$ cat config.mk
export PLATFORM = ihp-sg13g2
export DESIGN_NAME = alu_sequencer
export DESIGN_NICKNAME = d
export VERILOG_FILES = /design/src/rtl/alu_sequencer.sv
export SDC_FILE = /design/constraint.sdc
export NUM_CORES = 1
export LEC_CHECK = 0
export ABC_AREA = 1
export BUFFER_PORTS_ARGS = -buffer_cell sg13g2_buf_4
export CAP_MARGIN = 15
export CORE_MARGIN = 20
export CORE_UTILIZATION = 50
export DETAILED_ROUTE_END_ITERATION = 10
export PLACE_DENSITY = 0.78
export SYNTH_ARGS = -nofsm -noshare
export SYNTH_HDL_FRONTEND = slang
export SYNTH_HIERARCHICAL = 1
export SYNTH_SLANG_ARGS = --single-unit
$ cat constraint.sdc
create_clock -name clk -period 2.35 [get_ports clk]
set_input_delay 0 -clock clk [delete_from_list [all_inputs] [get_ports clk]]
set_output_delay 0 -clock clk [all_outputs]
set_load 0.01 [all_outputs]
$ cat src/rtl/alu_sequencer.sv
// Command-driven initiator for the 4-bit ALU: accepts EXEC/LOAD/PEEK commands,
// keeps a 4-bit accumulator and {carry, overflow} flags, and returns one result per command.

module alu_sequencer_alu (
  input  logic [3:0] n1,
  input  logic [3:0] n2,
  input  logic [2:0] op,
  output logic [3:0] x,
  output logic [1:0] ccr
);
  logic [4:0] sum;
  logic [4:0] dif;

  always_comb begin
    sum = {1'b0, n1} + {1'b0, n2};
    dif = {1'b0, n1} - {1'b0, n2};
    x   = '0;
    ccr = '0;
    case (op)
      3'b000: begin
        x   = sum[3:0];
        ccr = {sum[4], (n1[3] == n2[3]) && (sum[3] != n1[3])};
      end
      // carry on subtract is the borrow out of n1 - n2
      3'b001: begin
        x   = dif[3:0];
        ccr = {dif[4], (n1[3] != n2[3]) && (dif[3] != n1[3])};
      end
      3'b010: x = {n1[2:0], 1'b0};
      3'b011: x = 4'd0 - n1;
      3'b100: x = ~n1;
      3'b101: x = n1 & n2;
      3'b110: x = n1 | n2;
      default: x = n1 ^ n2;
    endcase
  end
endmodule

module alu_sequencer (
  input  logic       clk,
  input  logic       rst_n,
  input  logic       cmd_valid,
  output logic       cmd_ready,
  input  logic [1:0] cmd_mode,
  input  logic [2:0] cmd_op,
  input  logic [3:0] cmd_data,
  output logic       res_valid,
  input  logic       res_ready,
  output logic [3:0] res_data,
  output logic [1:0] res_ccr,
  output logic       res_err
);
  typedef enum logic [1:0] {IDLE, ISSUE, RESP} state_t;
  typedef enum logic [1:0] {EXEC = 2'b00, LOAD = 2'b01, PEEK = 2'b10, RSVD = 2'b11} mode_t;

  state_t     state;
  mode_t      mode_r;
  logic [2:0] op_r;
  logic [3:0] data_r;
  logic [3:0] acc;
  logic [1:0] flags;
  logic [3:0] alu_x;
  logic [1:0] alu_ccr;

  alu_sequencer_alu u_alu (
    .n1  (acc),
    .n2  (data_r),
    .op  (op_r),
    .x   (alu_x),
    .ccr (alu_ccr)
  );

  always_ff @(posedge clk) begin
    if (!rst_n) begin
      state     <= IDLE;
      mode_r    <= EXEC;
      op_r      <= '0;
      data_r    <= '0;
      acc       <= '0;
      flags     <= '0;
      cmd_ready <= 1'b1;
      res_valid <= 1'b0;
      res_data  <= '0;
      res_ccr   <= '0;
      res_err   <= 1'b0;
    end else begin
      case (state)
        IDLE: begin
          if (cmd_valid) begin
            mode_r    <= mode_t'(cmd_mode);
            op_r      <= cmd_op;
            data_r    <= cmd_data;
            cmd_ready <= 1'b0;
            state     <= ISSUE;
          end
        end
        ISSUE: begin
          res_valid <= 1'b1;
          res_err   <= 1'b0;
          state     <= RESP;
          case (mode_r)
            EXEC: begin
              acc      <= alu_x;
              flags    <= alu_ccr;
              res_data <= alu_x;
              res_ccr  <= alu_ccr;
            end
            LOAD: begin
              acc      <= data_r;
              res_data <= data_r;
              res_ccr  <= flags;
            end
            PEEK: begin
              res_data <= acc;
              res_ccr  <= flags;
            end
            default: begin
              res_data <= acc;
              res_ccr  <= flags;
              res_err  <= 1'b1;
            end
          endcase
        end
        RESP: begin
          if (res_ready) begin
            res_valid <= 1'b0;
            cmd_ready <= 1'b1;
            state     <= IDLE;
          end
        end
        default: state <= IDLE;
      endcase
    end
  end
endmodule
# Word level (Yosys, flattened, before mapping)
# Index checks and enable logic that the tools add are counted.
# totals
register_bits	20
inputBits	13
out_inout_bits	9
elab_cells	59
# op_classes
add_sub_neg	3
n_eq_ne	16
mux	12
bitwise_logic	4
n_reduce_logical	15
# op_table
cell	count
$pmux W4 S7	1
$reduce_and A2 Y1	5
$eq A3 B3 Y1 const B	3
$pmux W4 S2	1
$eq A3 B2 Y1 const B	2
$pmux W2 S3	1
$reduce_bool A2 Y1	3
$add A4 B4 Y5	1
$sub A4 B4 Y5	1
$and A4 B4 Y4	1
$eq A2 B1 Y1 const B	2
$eq A2 B2 Y1 const B	2
$logic_not A2 Y1	2
$mux W1	4
$mux W2	2
$ne A2 B2 Y1 const B	2
$not A4 Y4	1
$or A4 B4 Y4	1
$pmux W1 S2	2
$pmux W2 S2	1
$sub A1 B4 Y4 const A	1
$xor A4 B4 Y4	1
$eq A3 B1 Y1 const B	1
$logic_not A3 Y1	1
5 further kinds	8

# Logic depth before layout (Yosys ltp)
# Gate-level depths: netlist of the first run.
# logic_depth
ltp_word	4
mapped_depth	13
depth_no_buf	13

# By module
# Netlist of the first run, hierarchy kept.
# modules_own_cells
module	instances	cells_per_inst	area_each_um2	seq_area_each_um2
alu_sequencer	1	103	1685.6	979.8
alu_sequencer_alu	1	111	961.4	0.0

# Least setup slack after synthesis of the first run
# Ideal clock, no wire load.
# synth_path
kind	register to register
startpoint	reg acc[1]
endpoint	reg flags[1]
setup_time_ps	118
arrival_ps	1018
required_ps	2232
path_slack_ps	1214
path_stages_with_launch	14
path_buffers	1
synth_period_minus_slack_ps	1136
path_cell_list	dfrbpq_1 > buf_8 > xnor2_1 > nand2_2 > nand2_2 > nand2_2 > nand2_2 > a21oi_2 > nand2_1 > nand2_1 > inv_1 > nand3_1 > nand2_1 > nor2b_2
# synth_between
elab_chain_len	2
elab_cells_between_ends	3
classes_between	2 x add/sub; 1 x mux
# synth_rtl
item	line_no	rtl
start, declared	60	logic [3:0] acc;
start signal, assigned	103	acc <= alu_x;
start signal, assigned	109	acc <= data_r;
$sub A4 B4 Y5 or $add A4 B4 Y5 (tied branches)	16, 15	
$pmux W2 S2 (*)	19	case (op)
net alu_ccr[1]	63	logic [1:0] alu_ccr;
end signal, assigned	104	flags <= alu_ccr;
end, declared	61	logic [1:0] flags;
# Mark *: on every way through the listed nets, which the timed path passes. The rest lies on a longest branch.
# A chain may end at the register's enable or synchronous reset.

# Worst setup path in the final report of the first run
# layout_path
startpoint	reg acc[1]
endpoint	reg flags[0]
# layout_between
elab_chain_len	4
elab_cells_between_ends	7
classes_between	2 x add/sub; 2 x eq/ne; 1 x mux; 2 x reduce/logical
# layout_rtl
item	line_no
$sub A4 B4 Y5 or $add A4 B4 Y5 (tied branches)	16, 15
$ne A1 B1 Y1, on equally long branches	27, 22
$logic_and A1 B1 Y1, on equally long branches	27, 22
$pmux W2 S2 (*)	19
net alu_ccr[0]	63
# Marks and branches as above.

==> results.py, run 1 <==
metrics = {
    "status": {
        "status": "finished, final reports clean",
    },
    "drt": {
        "vias_per_cell": 5.46,
        "wl_metal4_um": 153,
        "wl_metal3_um": 2100,
        "wl_metal2_um": 2390,
        "dr.pass1.iters": 4,
        "wl_um": 4640,
        "ant_nets": 0,
        "detail_route.iter0.violations": 86,
        "wl_per_cell_um": 17.6,
        "dr_total_vias": 1436,
        "drc_errors": 0,
    },
    "power": {
        "peakVddDrop_v": 0.00212,
        "leakagePower_uw": 0.120,
        "powerDensity_mw_per_mm2": 263,
    },
    "clock_network": {
        "clkTransAtPathRegs_ns": 0.04,
        "cts_buffers": 5,
        "cts_tree": "done",
        "cts-root-buf": "buf_4",
        "cts_resized": 0,
        "clock_path_buffers": 2,
        "clk_latency_ns": 0.18,
        "cts.sinks": 20,
        "cts_max_level": 2,
    },
    "final_layout": {
        "post-route-cell-area_mm2": 0.00318,
        "areaGrowthSynthToFinish_pct": 19.9,
        "fillers": 294,
        "final_cell_mix": "33 x nor2_1, 29 x nand2_1, 26 x buf_4",
        "layout.nets": 278,
        "fin_util": 0.644,
        "diodes": 0,
        "final_common_cell": "nor2_1",
        "layout-drive-gt1-share": 0.175,
    },
    "critical_path": {
        "worstPathRequired_ns": 2.43,
        "cp.arrival_ns": 1.44,
        "path_class": "flop to flop",
        "cpMaxStageDelayCell": "xnor2_1",
        "cp_num_buf_inv": 2,
        "cp_common_cell": "nand2_2",
        "critPathLaunchType": "flop",
        "worst_path_largest_cell_delay_ns": 0.23,
        "worst-r2r-setup-slack_ns": 0.98,
        "cp_max_fo": 8,
        "critPathCaptureType": "flop",
        "worstPathCellList": "buf_1 > xnor2_1 > nand2_2 > nand2_2 > nand2_2 > nand2_2 > a21oi_2 > nand2_1 > nand2_1 > inv_1 > nand3_1 > nand2_1 > nor2b_2",
        "cpLargestDelayFamily": "simple AND/OR/NAND/NOR gates",
    },
    "timing": {
        "tns_ns": 0,
        "fin_ws_ns": 0.983,
        "finalHoldViolations": 0,
        "clock_skew_ns": 0.00152,
        "drv_fanout": 0,
        "maxSlewHeadroom": 0.874,
        "setup_viol": 0,
        "rsz0062_at_grt": "no",
        "post-route-period-util": 0.582,
        "tightest_slew_ns": 0.317,
        "period_needed_ns": 1.37,
        "fmax_mhz": 732,
        "finalMaxSlewViolations": 0,
        "timing.hold.ws_ns": 0.0198,
    },
    "hold_path": {
        "min_path_type": "input pin to flop",
    },
    "floorplan": {
        "ios": 22,
        "placementRows": 18,
        "core_area_mm2": 0.00493,
        "die_w_um": 113,
        "initial_utilization": 0.537,
        "taps": 0,
        "die_area_mm2": 0.0127,
        "die_height_um": 113,
    },
    "global_route": {
        "antenna_found_initial": 0,
        "grt_pass1_vias": 1415,
        "grt_usage": 0.0546,
        "grt_pass1_wl_um": 7890,
        "gr-total-overflow": 0,
        "grt_start_max_net_pins": 9,
    },
    "placement": {
        "gp_congestion": 0.492,
        "io_buffer_count": 21,
        "place_area_mm2": 0.00309,
        "dpl_worst_slack_ns": 0.998,
        "dp_hpwl_um": 3750,
    },
    "yosys": {
        "seq_area_frac_synth": 0.370,
        "synthCells": 214,
        "yosys_warnings": 4,
        "synth_cell_types": 28,
        "synth.avg_cell_area_um2": 12.4,
        "synth_seq_cells": 20,
        "syn-cell-area_mm2": 0.00265,
    },
    "run": {
        "maxCapViolCount": 0,
    },
}
[cells in the mapped netlist (all sizes together)]
cell    count  share of area
nand3      18          0.062
nand4       1         0.0041
nor2       34          0.095
nor2b       6          0.023
buf         4          0.021
a22oi       5          0.020
a21oi      12          0.043
nand2b     18          0.066
dfrbpq     20           0.37
nand3b      2         0.0096
nand2      38           0.12
o21ai      20          0.069
tiehi       1         0.0027
xnor2       1         0.0055
inv        25          0.055
xor2        1         0.0055
nor3        8          0.033
[worst register-to-register path: cells and delay by family (launching register included)]
kind / cells / stage delay, ns
AOI/OAI and AO/OA: 1 / 0.06
xor gates and xnor gates: 1 / 0.23
buffers and inverters: 2 / 0.22
DFF: 1 / 0.21
and+or+nand+nor: 9 / 0.55
[area by class of cell]
| cell class | instances | area, µm² | share of cell area |
|---|---|---|---|
| clock buffers | 5 | 72.6 | 0.0229 |
| multi-input cells | 164 | 1460 | 0.460 |
| tie cells | 20 | 145 | 0.0457 |
| inverters | 25 | 145 | 0.0457 |
| flip-flops and latches | 20 | 980 | 0.309 |
| repair buffers | 29 | 372 | 0.117 |
[where the power goes]
group          switching [µW]  internal (µW)
clock                    70.5           78.1
sequential               20.0            490
combinational            97.2           78.6
[registers in the layout (all words and copies together) (netlist names)]
register,count
acc,4
data_r,4
op_r,3
flags,2
mode_r,2
state,2
cmd_ready,1
res_err,1
res_valid,1
[logic make-up after synthesis]
group / count (synthesis) / share of synthesized area
compound gates: 37 / 0.132
buf+inv: 29 / 0.0754
xor+xnor: 2 / 0.0110
other cells: 1 / 0.00274
simple gates: 125 / 0.409
flops: 20 / 0.370
[what timing repair did]
item / CTS / global route
endpoints found under the setup margin: 0 / 0
setup buffers: 0 / 0
hold buffers: 1 / 0
hold endpoints to repair: 2 / 0
[layer usage]
| metal | global-route usage | vias to the layer above | share of wire |
|---|---|---|---|
| Metal1 | - | 790 | - |
| Metal2 | 0.139 | 605 | 0.52 |
| Metal3 | 0.0865 | 41 | 0.45 |
| Metal4 | 0 | 0 | 0.033 |
| Metal5 | 0 | - | 0 |
[stage by stage]
| step | total power (µW) | cells |
|---|---|---|
| floorplan | 637 | 233 |
| global placement | 687 | 257 |
| detailed placement | 688 | 257 |
| CTS | 839 | 263 |
| global route | 879 | 263 |
| finish | 835 | 263 |
[final timing paths]
path	start	endpoint	cells after the start
max reg2reg	acc[1]	flags[0]	13
min	cmd_data[2]	data_r[2]	3
max	acc[1]	flags[0]	13
min reg2reg	res_err	res_err	2
Note: power is estimated with default switching activity, not from simulation.
==> run 2: changes to the inputs <==
Clock period 2.35 ns to 1.3 ns, I/O delays scaled along.
==> run 2 against run 1 <==
Flip-flop and latch count unchanged. Clock-buffer cell count unchanged. Maximum frequency increased by 18%. Die area unchanged. Sequential share of layout area decreased by 1.1 points. Cell count increased by 7.2%. Wire length increased by 4.6%. Core utilization increased by 3.2 points. Clock skew decreased by 0.0011 ns. Clock power increased by 85%. Largest cell class unchanged. Largest power group unchanged.
==> results.py, run 2 (synthesis results as in run 1) <==
metrics = {
    "critical_path": {
        "cp_num_buf_inv": 1,
        "cp.arrival_ns": 1.24,
        "r2r_cells": 12,
        "cpLargestDelayFamily": "simple AND/OR/NAND/NOR gates",
        "r2r-start": "acc[1]",
        "cp_common_cell": "nand2_2",
        "reg2reg_to": "flags[0]",
        "path_class": "flop to flop",
        "critPathCaptureType": "flop",
        "cp_max_fo": 8,
        "worstPathRequired_ns": 1.38,
        "worst-r2r-setup-slack_ns": 0.14,
        "cpMaxStageDelayCell": "dfrbpq_2",
        "worstPathCellList": "xnor2_1 > nand2_2 > nand2_2 > nand2_2 > nand2_2 > a21oi_2 > nand2_1 > nand2_1 > inv_1 > nand3_1 > nand2_1 > nor2b_2",
        "critPathLaunchType": "flop",
        "worst_path_largest_cell_delay_ns": 0.23,
    },
    "clock_network": {
        "cts-root-buf": "buf_4",
        "clk_latency_ns": 0.19,
        "cts_buffers": 5,
        "cts_tree": "done",
        "clock_path_buffers": 2,
        "clkTransAtPathRegs_ns": 0.04,
        "cts.sinks": 20,
        "cts_max_level": 2,
    },
    "timing": {
        "rsz0062_at_grt": "no",
        "tightest_slew_ns": 0.297,
        "period_needed_ns": 1.16,
        "post-route-period-util": 0.892,
        "finalMaxSlewViolations": 0,
        "drv_fanout": 0,
        "tns_ns": 0,
        "clock_skew_ns": 0.000438,
        "setup_viol": 0,
        "finalHoldViolations": 0,
        "maxSlewHeadroom": 0.881,
        "fin_ws_ns": 0.141,
        "fmax_mhz": 863,
    },
    "drt": {
        "ant_nets": 0,
        "wl_per_cell_um": 17.2,
        "wl_metal3_um": 2220,
        "detail_route.iter0.violations": 85,
        "wl_um": 4850,
        "wl_metal4_um": 76,
        "drc_errors": 0,
        "dr_total_vias": 1505,
        "vias_per_cell": 5.34,
        "dr.pass1.iters": 4,
        "wl_metal2_um": 2560,
    },
    "global_route": {
        "grt_usage": 0.0576,
        "gr-total-overflow": 0,
        "antenna_found_initial": 0,
        "grt_pass1_vias": 1511,
        "grt_pass1_wl_um": 8320,
        "grt_start_max_net_pins": 9,
    },
    "floorplan": {
        "die_area_mm2": 0.0127,
        "initial_utilization": 0.537,
        "core_area_mm2": 0.00493,
        "placementRows": 18,
        "die_w_um": 113,
        "taps": 0,
        "die_height_um": 113,
        "ios": 22,
    },
    "final_layout": {
        "multi_input_area_mm2": 0.00147,
        "top_regs": "acc (4), data_r (4), op_r (3)",
        "areaGrowthSynthToFinish_pct": 25.8,
        "layout.nets": 297,
        "fillers": 276,
        "layout-drive-gt1-share": 0.191,
        "diodes": 0,
        "final_cell_mix": "32 x nor2_1, 29 x nand2_1, 26 x buf_4, 26 x buf_1, 22 x inv_1",
        "seqCellArea_um2": 991,
        "final_common_cell": "nor2_1",
        "fin_util": 0.675,
    },
    "power": {
        "peakVddDrop_v": 0.00727,
        "powerDensity_mw_per_mm2": 462,
        "leakagePower_uw": 0.115,
    },
    "hold_path": {
        "hold_end": "mode_r[1]",
        "min_path_type": "input pin to flop",
        "hold_path_depth": 3,
        "hp-start": "cmd_mode[1]",
    },
    "run": {
        "maxCapViolCount": 0,
    },
    "placement": {
        "dpl_worst_slack_ns": 0.0924,
        "gp_congestion": 0.494,
        "dp_hpwl_um": 3990,
        "io_buffer_count": 21,
    },
    "status": {
        "status": "finished, final reports clean",
    },
}
-- run 2: cell count changes in the layout (fill, tap and decap cells not counted) --
cell,before,now
buf_1,7,26
dfrbpq_1,20,14
nor2_2,1,2
nor2b_1,4,3
nor2_1,33,32
nor2b_2,2,3
dfrbpq_2,0,6
-- run 2: stage by stage --
stage          hold slack (ns)  area [µm²]  instances  power [µW]
4_1_cts                 0.0138        3310        281        1540
5_1_grt                 0.0126        3330        282        1610
3_5_place_dp             0.192        3220        275        1260
6_report                0.0172        3330        282        1540
3_3_place_gp             0.195        3220        275        1260
2_1_floorplan            0.136        2790        233        1150
-- run 2: routing by layer --
metal / track usage / part of all wire
Metal4: 0 / 0.016
Metal3: 0.0934 / 0.46
Metal2: 0.143 / 0.53
Metal5: 0 / 0
-- run 2: cell type report --
type | count | area share
timing repair buffer | 48 | 0.153
clock buffer | 5 | 0.0218
multi-input combinational | 164 | 0.441
tie | 20 | 0.0436
sequential | 20 | 0.297
inverter | 25 | 0.0436
-- run 2: power by group --
| part | switching [µW] | internal, µW | total, µW |
|---|---|---|---|
| clock | 134 | 141 | 276 |
| sequential | 35.7 | 890 | 926 |
| combinational | 181 | 157 | 338 |
-- run 2: what timing repair did --
action / in CTS / in global routing
hold buffers: 1 / 0
setup buffers: 0 / 1
setup endpoints to repair: 0 / 6
gates resized for setup: 0 / 8
endpoints found under the hold margin: 4 / 0
-- run 2: how the worst max path moves through the flow --
stage | from | endpoint | slack, ns | depth (start not counted)
2_1_floorplan | acc[1] | flags[1] | 0.16 | 13
3_3_place_gp | acc[1] | flags[0] | 0.10 | 12
3_5_place_dp | acc[1] | flags[0] | 0.09 | 12
4_1_cts | acc[1] | flags[0] | 0.08 | 12
5_1_grt | acc[3] | acc[3] | 0.02 | 12
6_report | acc[1] | flags[0] | 0.14 | 12
-- run 2: worst register-to-register path, stage by stage (launching register included) --
cell and delay [ns]:
dfrbpq_2 0.23, xnor2_1 0.19, nand2_2 0.09, nand2_2 0.04, nand2_2 0.07, nand2_2 0.06, a21oi_2 0.06, nand2_1 0.04
nand2_1 0.05, inv_1 0.04, nand3_1 0.07, nand2_1 0.07, nor2b_2 0.03
==> run 3: changes to the inputs <==
Settings changed: BUFFER_PORTS_ARGS -buffer_cell sg13g2_buf_4 to default, DONT_BUFFER_PORTS from default to 1, PLACE_DENSITY 0.78 to 0.76.
Clock period 1.3 ns to 1 ns, I/O delays scaled along.
==> run 3 against run 2 <==
The run now ends with hold timing, setup timing unresolved. Flip-flop and latch count stayed put. Total power increased by 36%. First-iteration DRC count rose by 59%. Clock skew increased by 0.0098 ns. Clock power grew 37%. Via count is 17% higher. Cell area is 6.9% higher.
==> results.py, run 3 (synthesis results as in run 1) <==
metrics = {
    "floorplan": {
        "placementRows": 18,
        "die_height_um": 113,
        "initial_utilization": 0.537,
        "taps": 0,
        "core_area_mm2": 0.00493,
        "die_w_um": 113,
        "ios": 22,
        "die_area_mm2": 0.0127,
    },
    "power": {
        "p_int_uw": 1580,
        "peakVddDrop_v": 0.00803,
        "power.share.combinational": 0.243,
        "p_sw_frac": 0.244,
        "p_switching_uw": 512,
        "clkPwrFrac": 0.180,
        "powerDensity_mw_per_mm2": 588,
        "seqPwrFrac": 0.577,
        "leakagePower_uw": 0.103,
    },
    "drt": {
        "dr_total_vias": 1755,
        "drc_errors": 0,
        "vias_per_cell": 5.47,
        "detail_route.iter0.violations": 135,
        "ant_nets": 0,
        "wl_per_cell_um": 19.5,
        "wl_um": 6270,
        "dr.pass1.iters": 4,
    },
    "placement": {
        "dpl_worst_slack_ns": -0.145,
        "io_buffer_count": 0,
        "gp_congestion": 0.490,
        "dp_hpwl_um": 4220,
    },
    "status": {
        "violations": "hold timing, setup timing",
        "status": "finished with violations",
    },
    "timing": {
        "fin_ws_ns": -0.253,
        "timing.hold.ws_ns": -0.104,
        "clock_skew_ns": 0.0103,
        "tns_ns": -1.10,
        "post-route-period-util": 1.25,
        "period_needed_ns": 1.25,
        "fmax_mhz": 798,
        "finalMaxSlewViolations": 0,
        "rsz0062_at_grt": "yes",
        "maxSlewHeadroom": 0.871,
        "setup_viol": 7,
        "drv_fanout": 0,
        "tightest_slew_ns": 0.323,
        "finalHoldViolations": 16,
    },
    "final_layout": {
        "top_regs": "acc (4), data_r (4), op_r (3)",
        "layout.nets": 335,
        "diodes": 0,
        "seqCellArea_um2": 994,
        "areaGrowthSynthToFinish_pct": 34.5,
        "final_cell_mix": "74 x buf_1, 31 x nor2_1, 27 x nand2_1",
        "fillers": 253,
        "multi_input_area_mm2": 0.00152,
        "final_common_cell": "buf_1",
        "layout-drive-gt1-share": 0.174,
    },
    "clock_network": {
        "cts_buffers": 5,
        "cts-root-buf": "buf_4",
        "clkTransAtPathRegs_ns": 0.05,
        "cts_max_level": 2,
        "ctsHoldBuffers": 3,
        "cts_tree": "done",
        "clk_latency_ns": 0.19,
        "cts.sinks": 20,
        "clock_path_buffers": 2,
    },
    "critical_path": {
        "cp.arrival_ns": 1.31,
        "critPathLaunchType": "flop",
        "worstPathCellList": "nand2_2 > o21ai_1 > nand2_2 > buf_1 > nand3_1 > nand2_1 > nor2b_1 > nor2b_1 > nand2_1 > nand2b_1 > a21oi_1 > nor2_1",
        "cpMaxStageDelayCell": "dfrbpq_2",
        "worstPathRequired_ns": 1.06,
        "path_class": "flop to flop",
        "cpLargestDelayFamily": "simple AND/OR/NAND/NOR gates",
        "cp_max_fo": 6,
        "cp_num_buf_inv": 1,
        "worst_path_largest_cell_delay_ns": 0.22,
        "critPathCaptureType": "flop",
    },
    "global_route": {
        "antenna_found_initial": 0,
        "grt_start_max_net_pins": 18,
        "grt_util_metal4": 0,
        "grt_busiest_layer": "Metal2",
        "metal3_usage": 0.0905,
        "grt_pass1_vias": 1623,
        "gr-total-overflow": 0,
        "grt_pass1_wl_um": 9270,
        "grt.metal2_usage": 0.180,
        "grt_usage": 0.0647,
    },
    "hold_path": {
        "min_path_type": "input pin to flop",
    },
    "run": {
        "maxCapViolCount": 0,
    },
}
==> run 3: changes by cell type in the layout (fill, tap and decap cells not counted), moves of 3 or more <==
cell	previous run	this run
buf_4	26	5
inv_1	22	19
nor3_2	2	6
buf_2	0	10
nor3_1	6	2
buf_1	26	74
==> run 3: cell type report <==
| type | count | share of cell area |
|---|---|---|
| multi-input combinational | 164 | 0.425 |
| clock buffer | 6 | 0.0224 |
| timing repair buffer | 86 | 0.188 |
| sequential | 20 | 0.279 |
| tie | 20 | 0.0408 |
| inverter | 25 | 0.0443 |
==> run 3: worst paths after layout <==
kind / from / end / slack (ns) / depth (start not counted)
max: acc[0] / acc[3] / -0.25 / 12
min: rst_n / data_r[3] / -0.10 / 2
max reg2reg: acc[0] / acc[3] / -0.25 / 12
min reg2reg: res_err / res_err / 0.34 / 2
==> run 3: per-stage QoR <==
step           cell area [µm²]  total power (µW)  utilization  hold WS [ns]  cells
2_1_floorplan             2800              1500            -         0.136    233
3_3_place_gp              3230              1640        0.654         0.104    294
3_5_place_dp              3230              1650        0.654         0.102    294
4_1_cts                   3490              2060        0.709       -0.0976    313
5_1_grt                   3560              2180        0.722       -0.0978    321
6_report                  3560              2090        0.722        -0.104    321
==> run 3: per-layer routing <==
metal,wire length (µm),vias up,share of wire
Metal1,-,900,-
Metal2,3340,765,0.53
Metal3,2360,88,0.38
Metal4,549,2,0.088
Metal5,17,-,0.0027
==> run 3: what timing repair did <==
action | 4_1_cts | 5_1_grt
setup endpoints to repair | 6 | 7
resized for setup | 21 | 2
endpoints found under the hold margin | 20 | 16
setup buffers | 11 | 8
pin swaps | 13 | 6
==> run 3: power groups by stage <==
stage,sequential [µW],combinational [µW],clock [µW]
floorplan,1210,291,0
global placement,1210,434,0
detailed placement,1210,441,0
CTS,1210,477,376
global route,1210,561,412
finish,1210,509,377
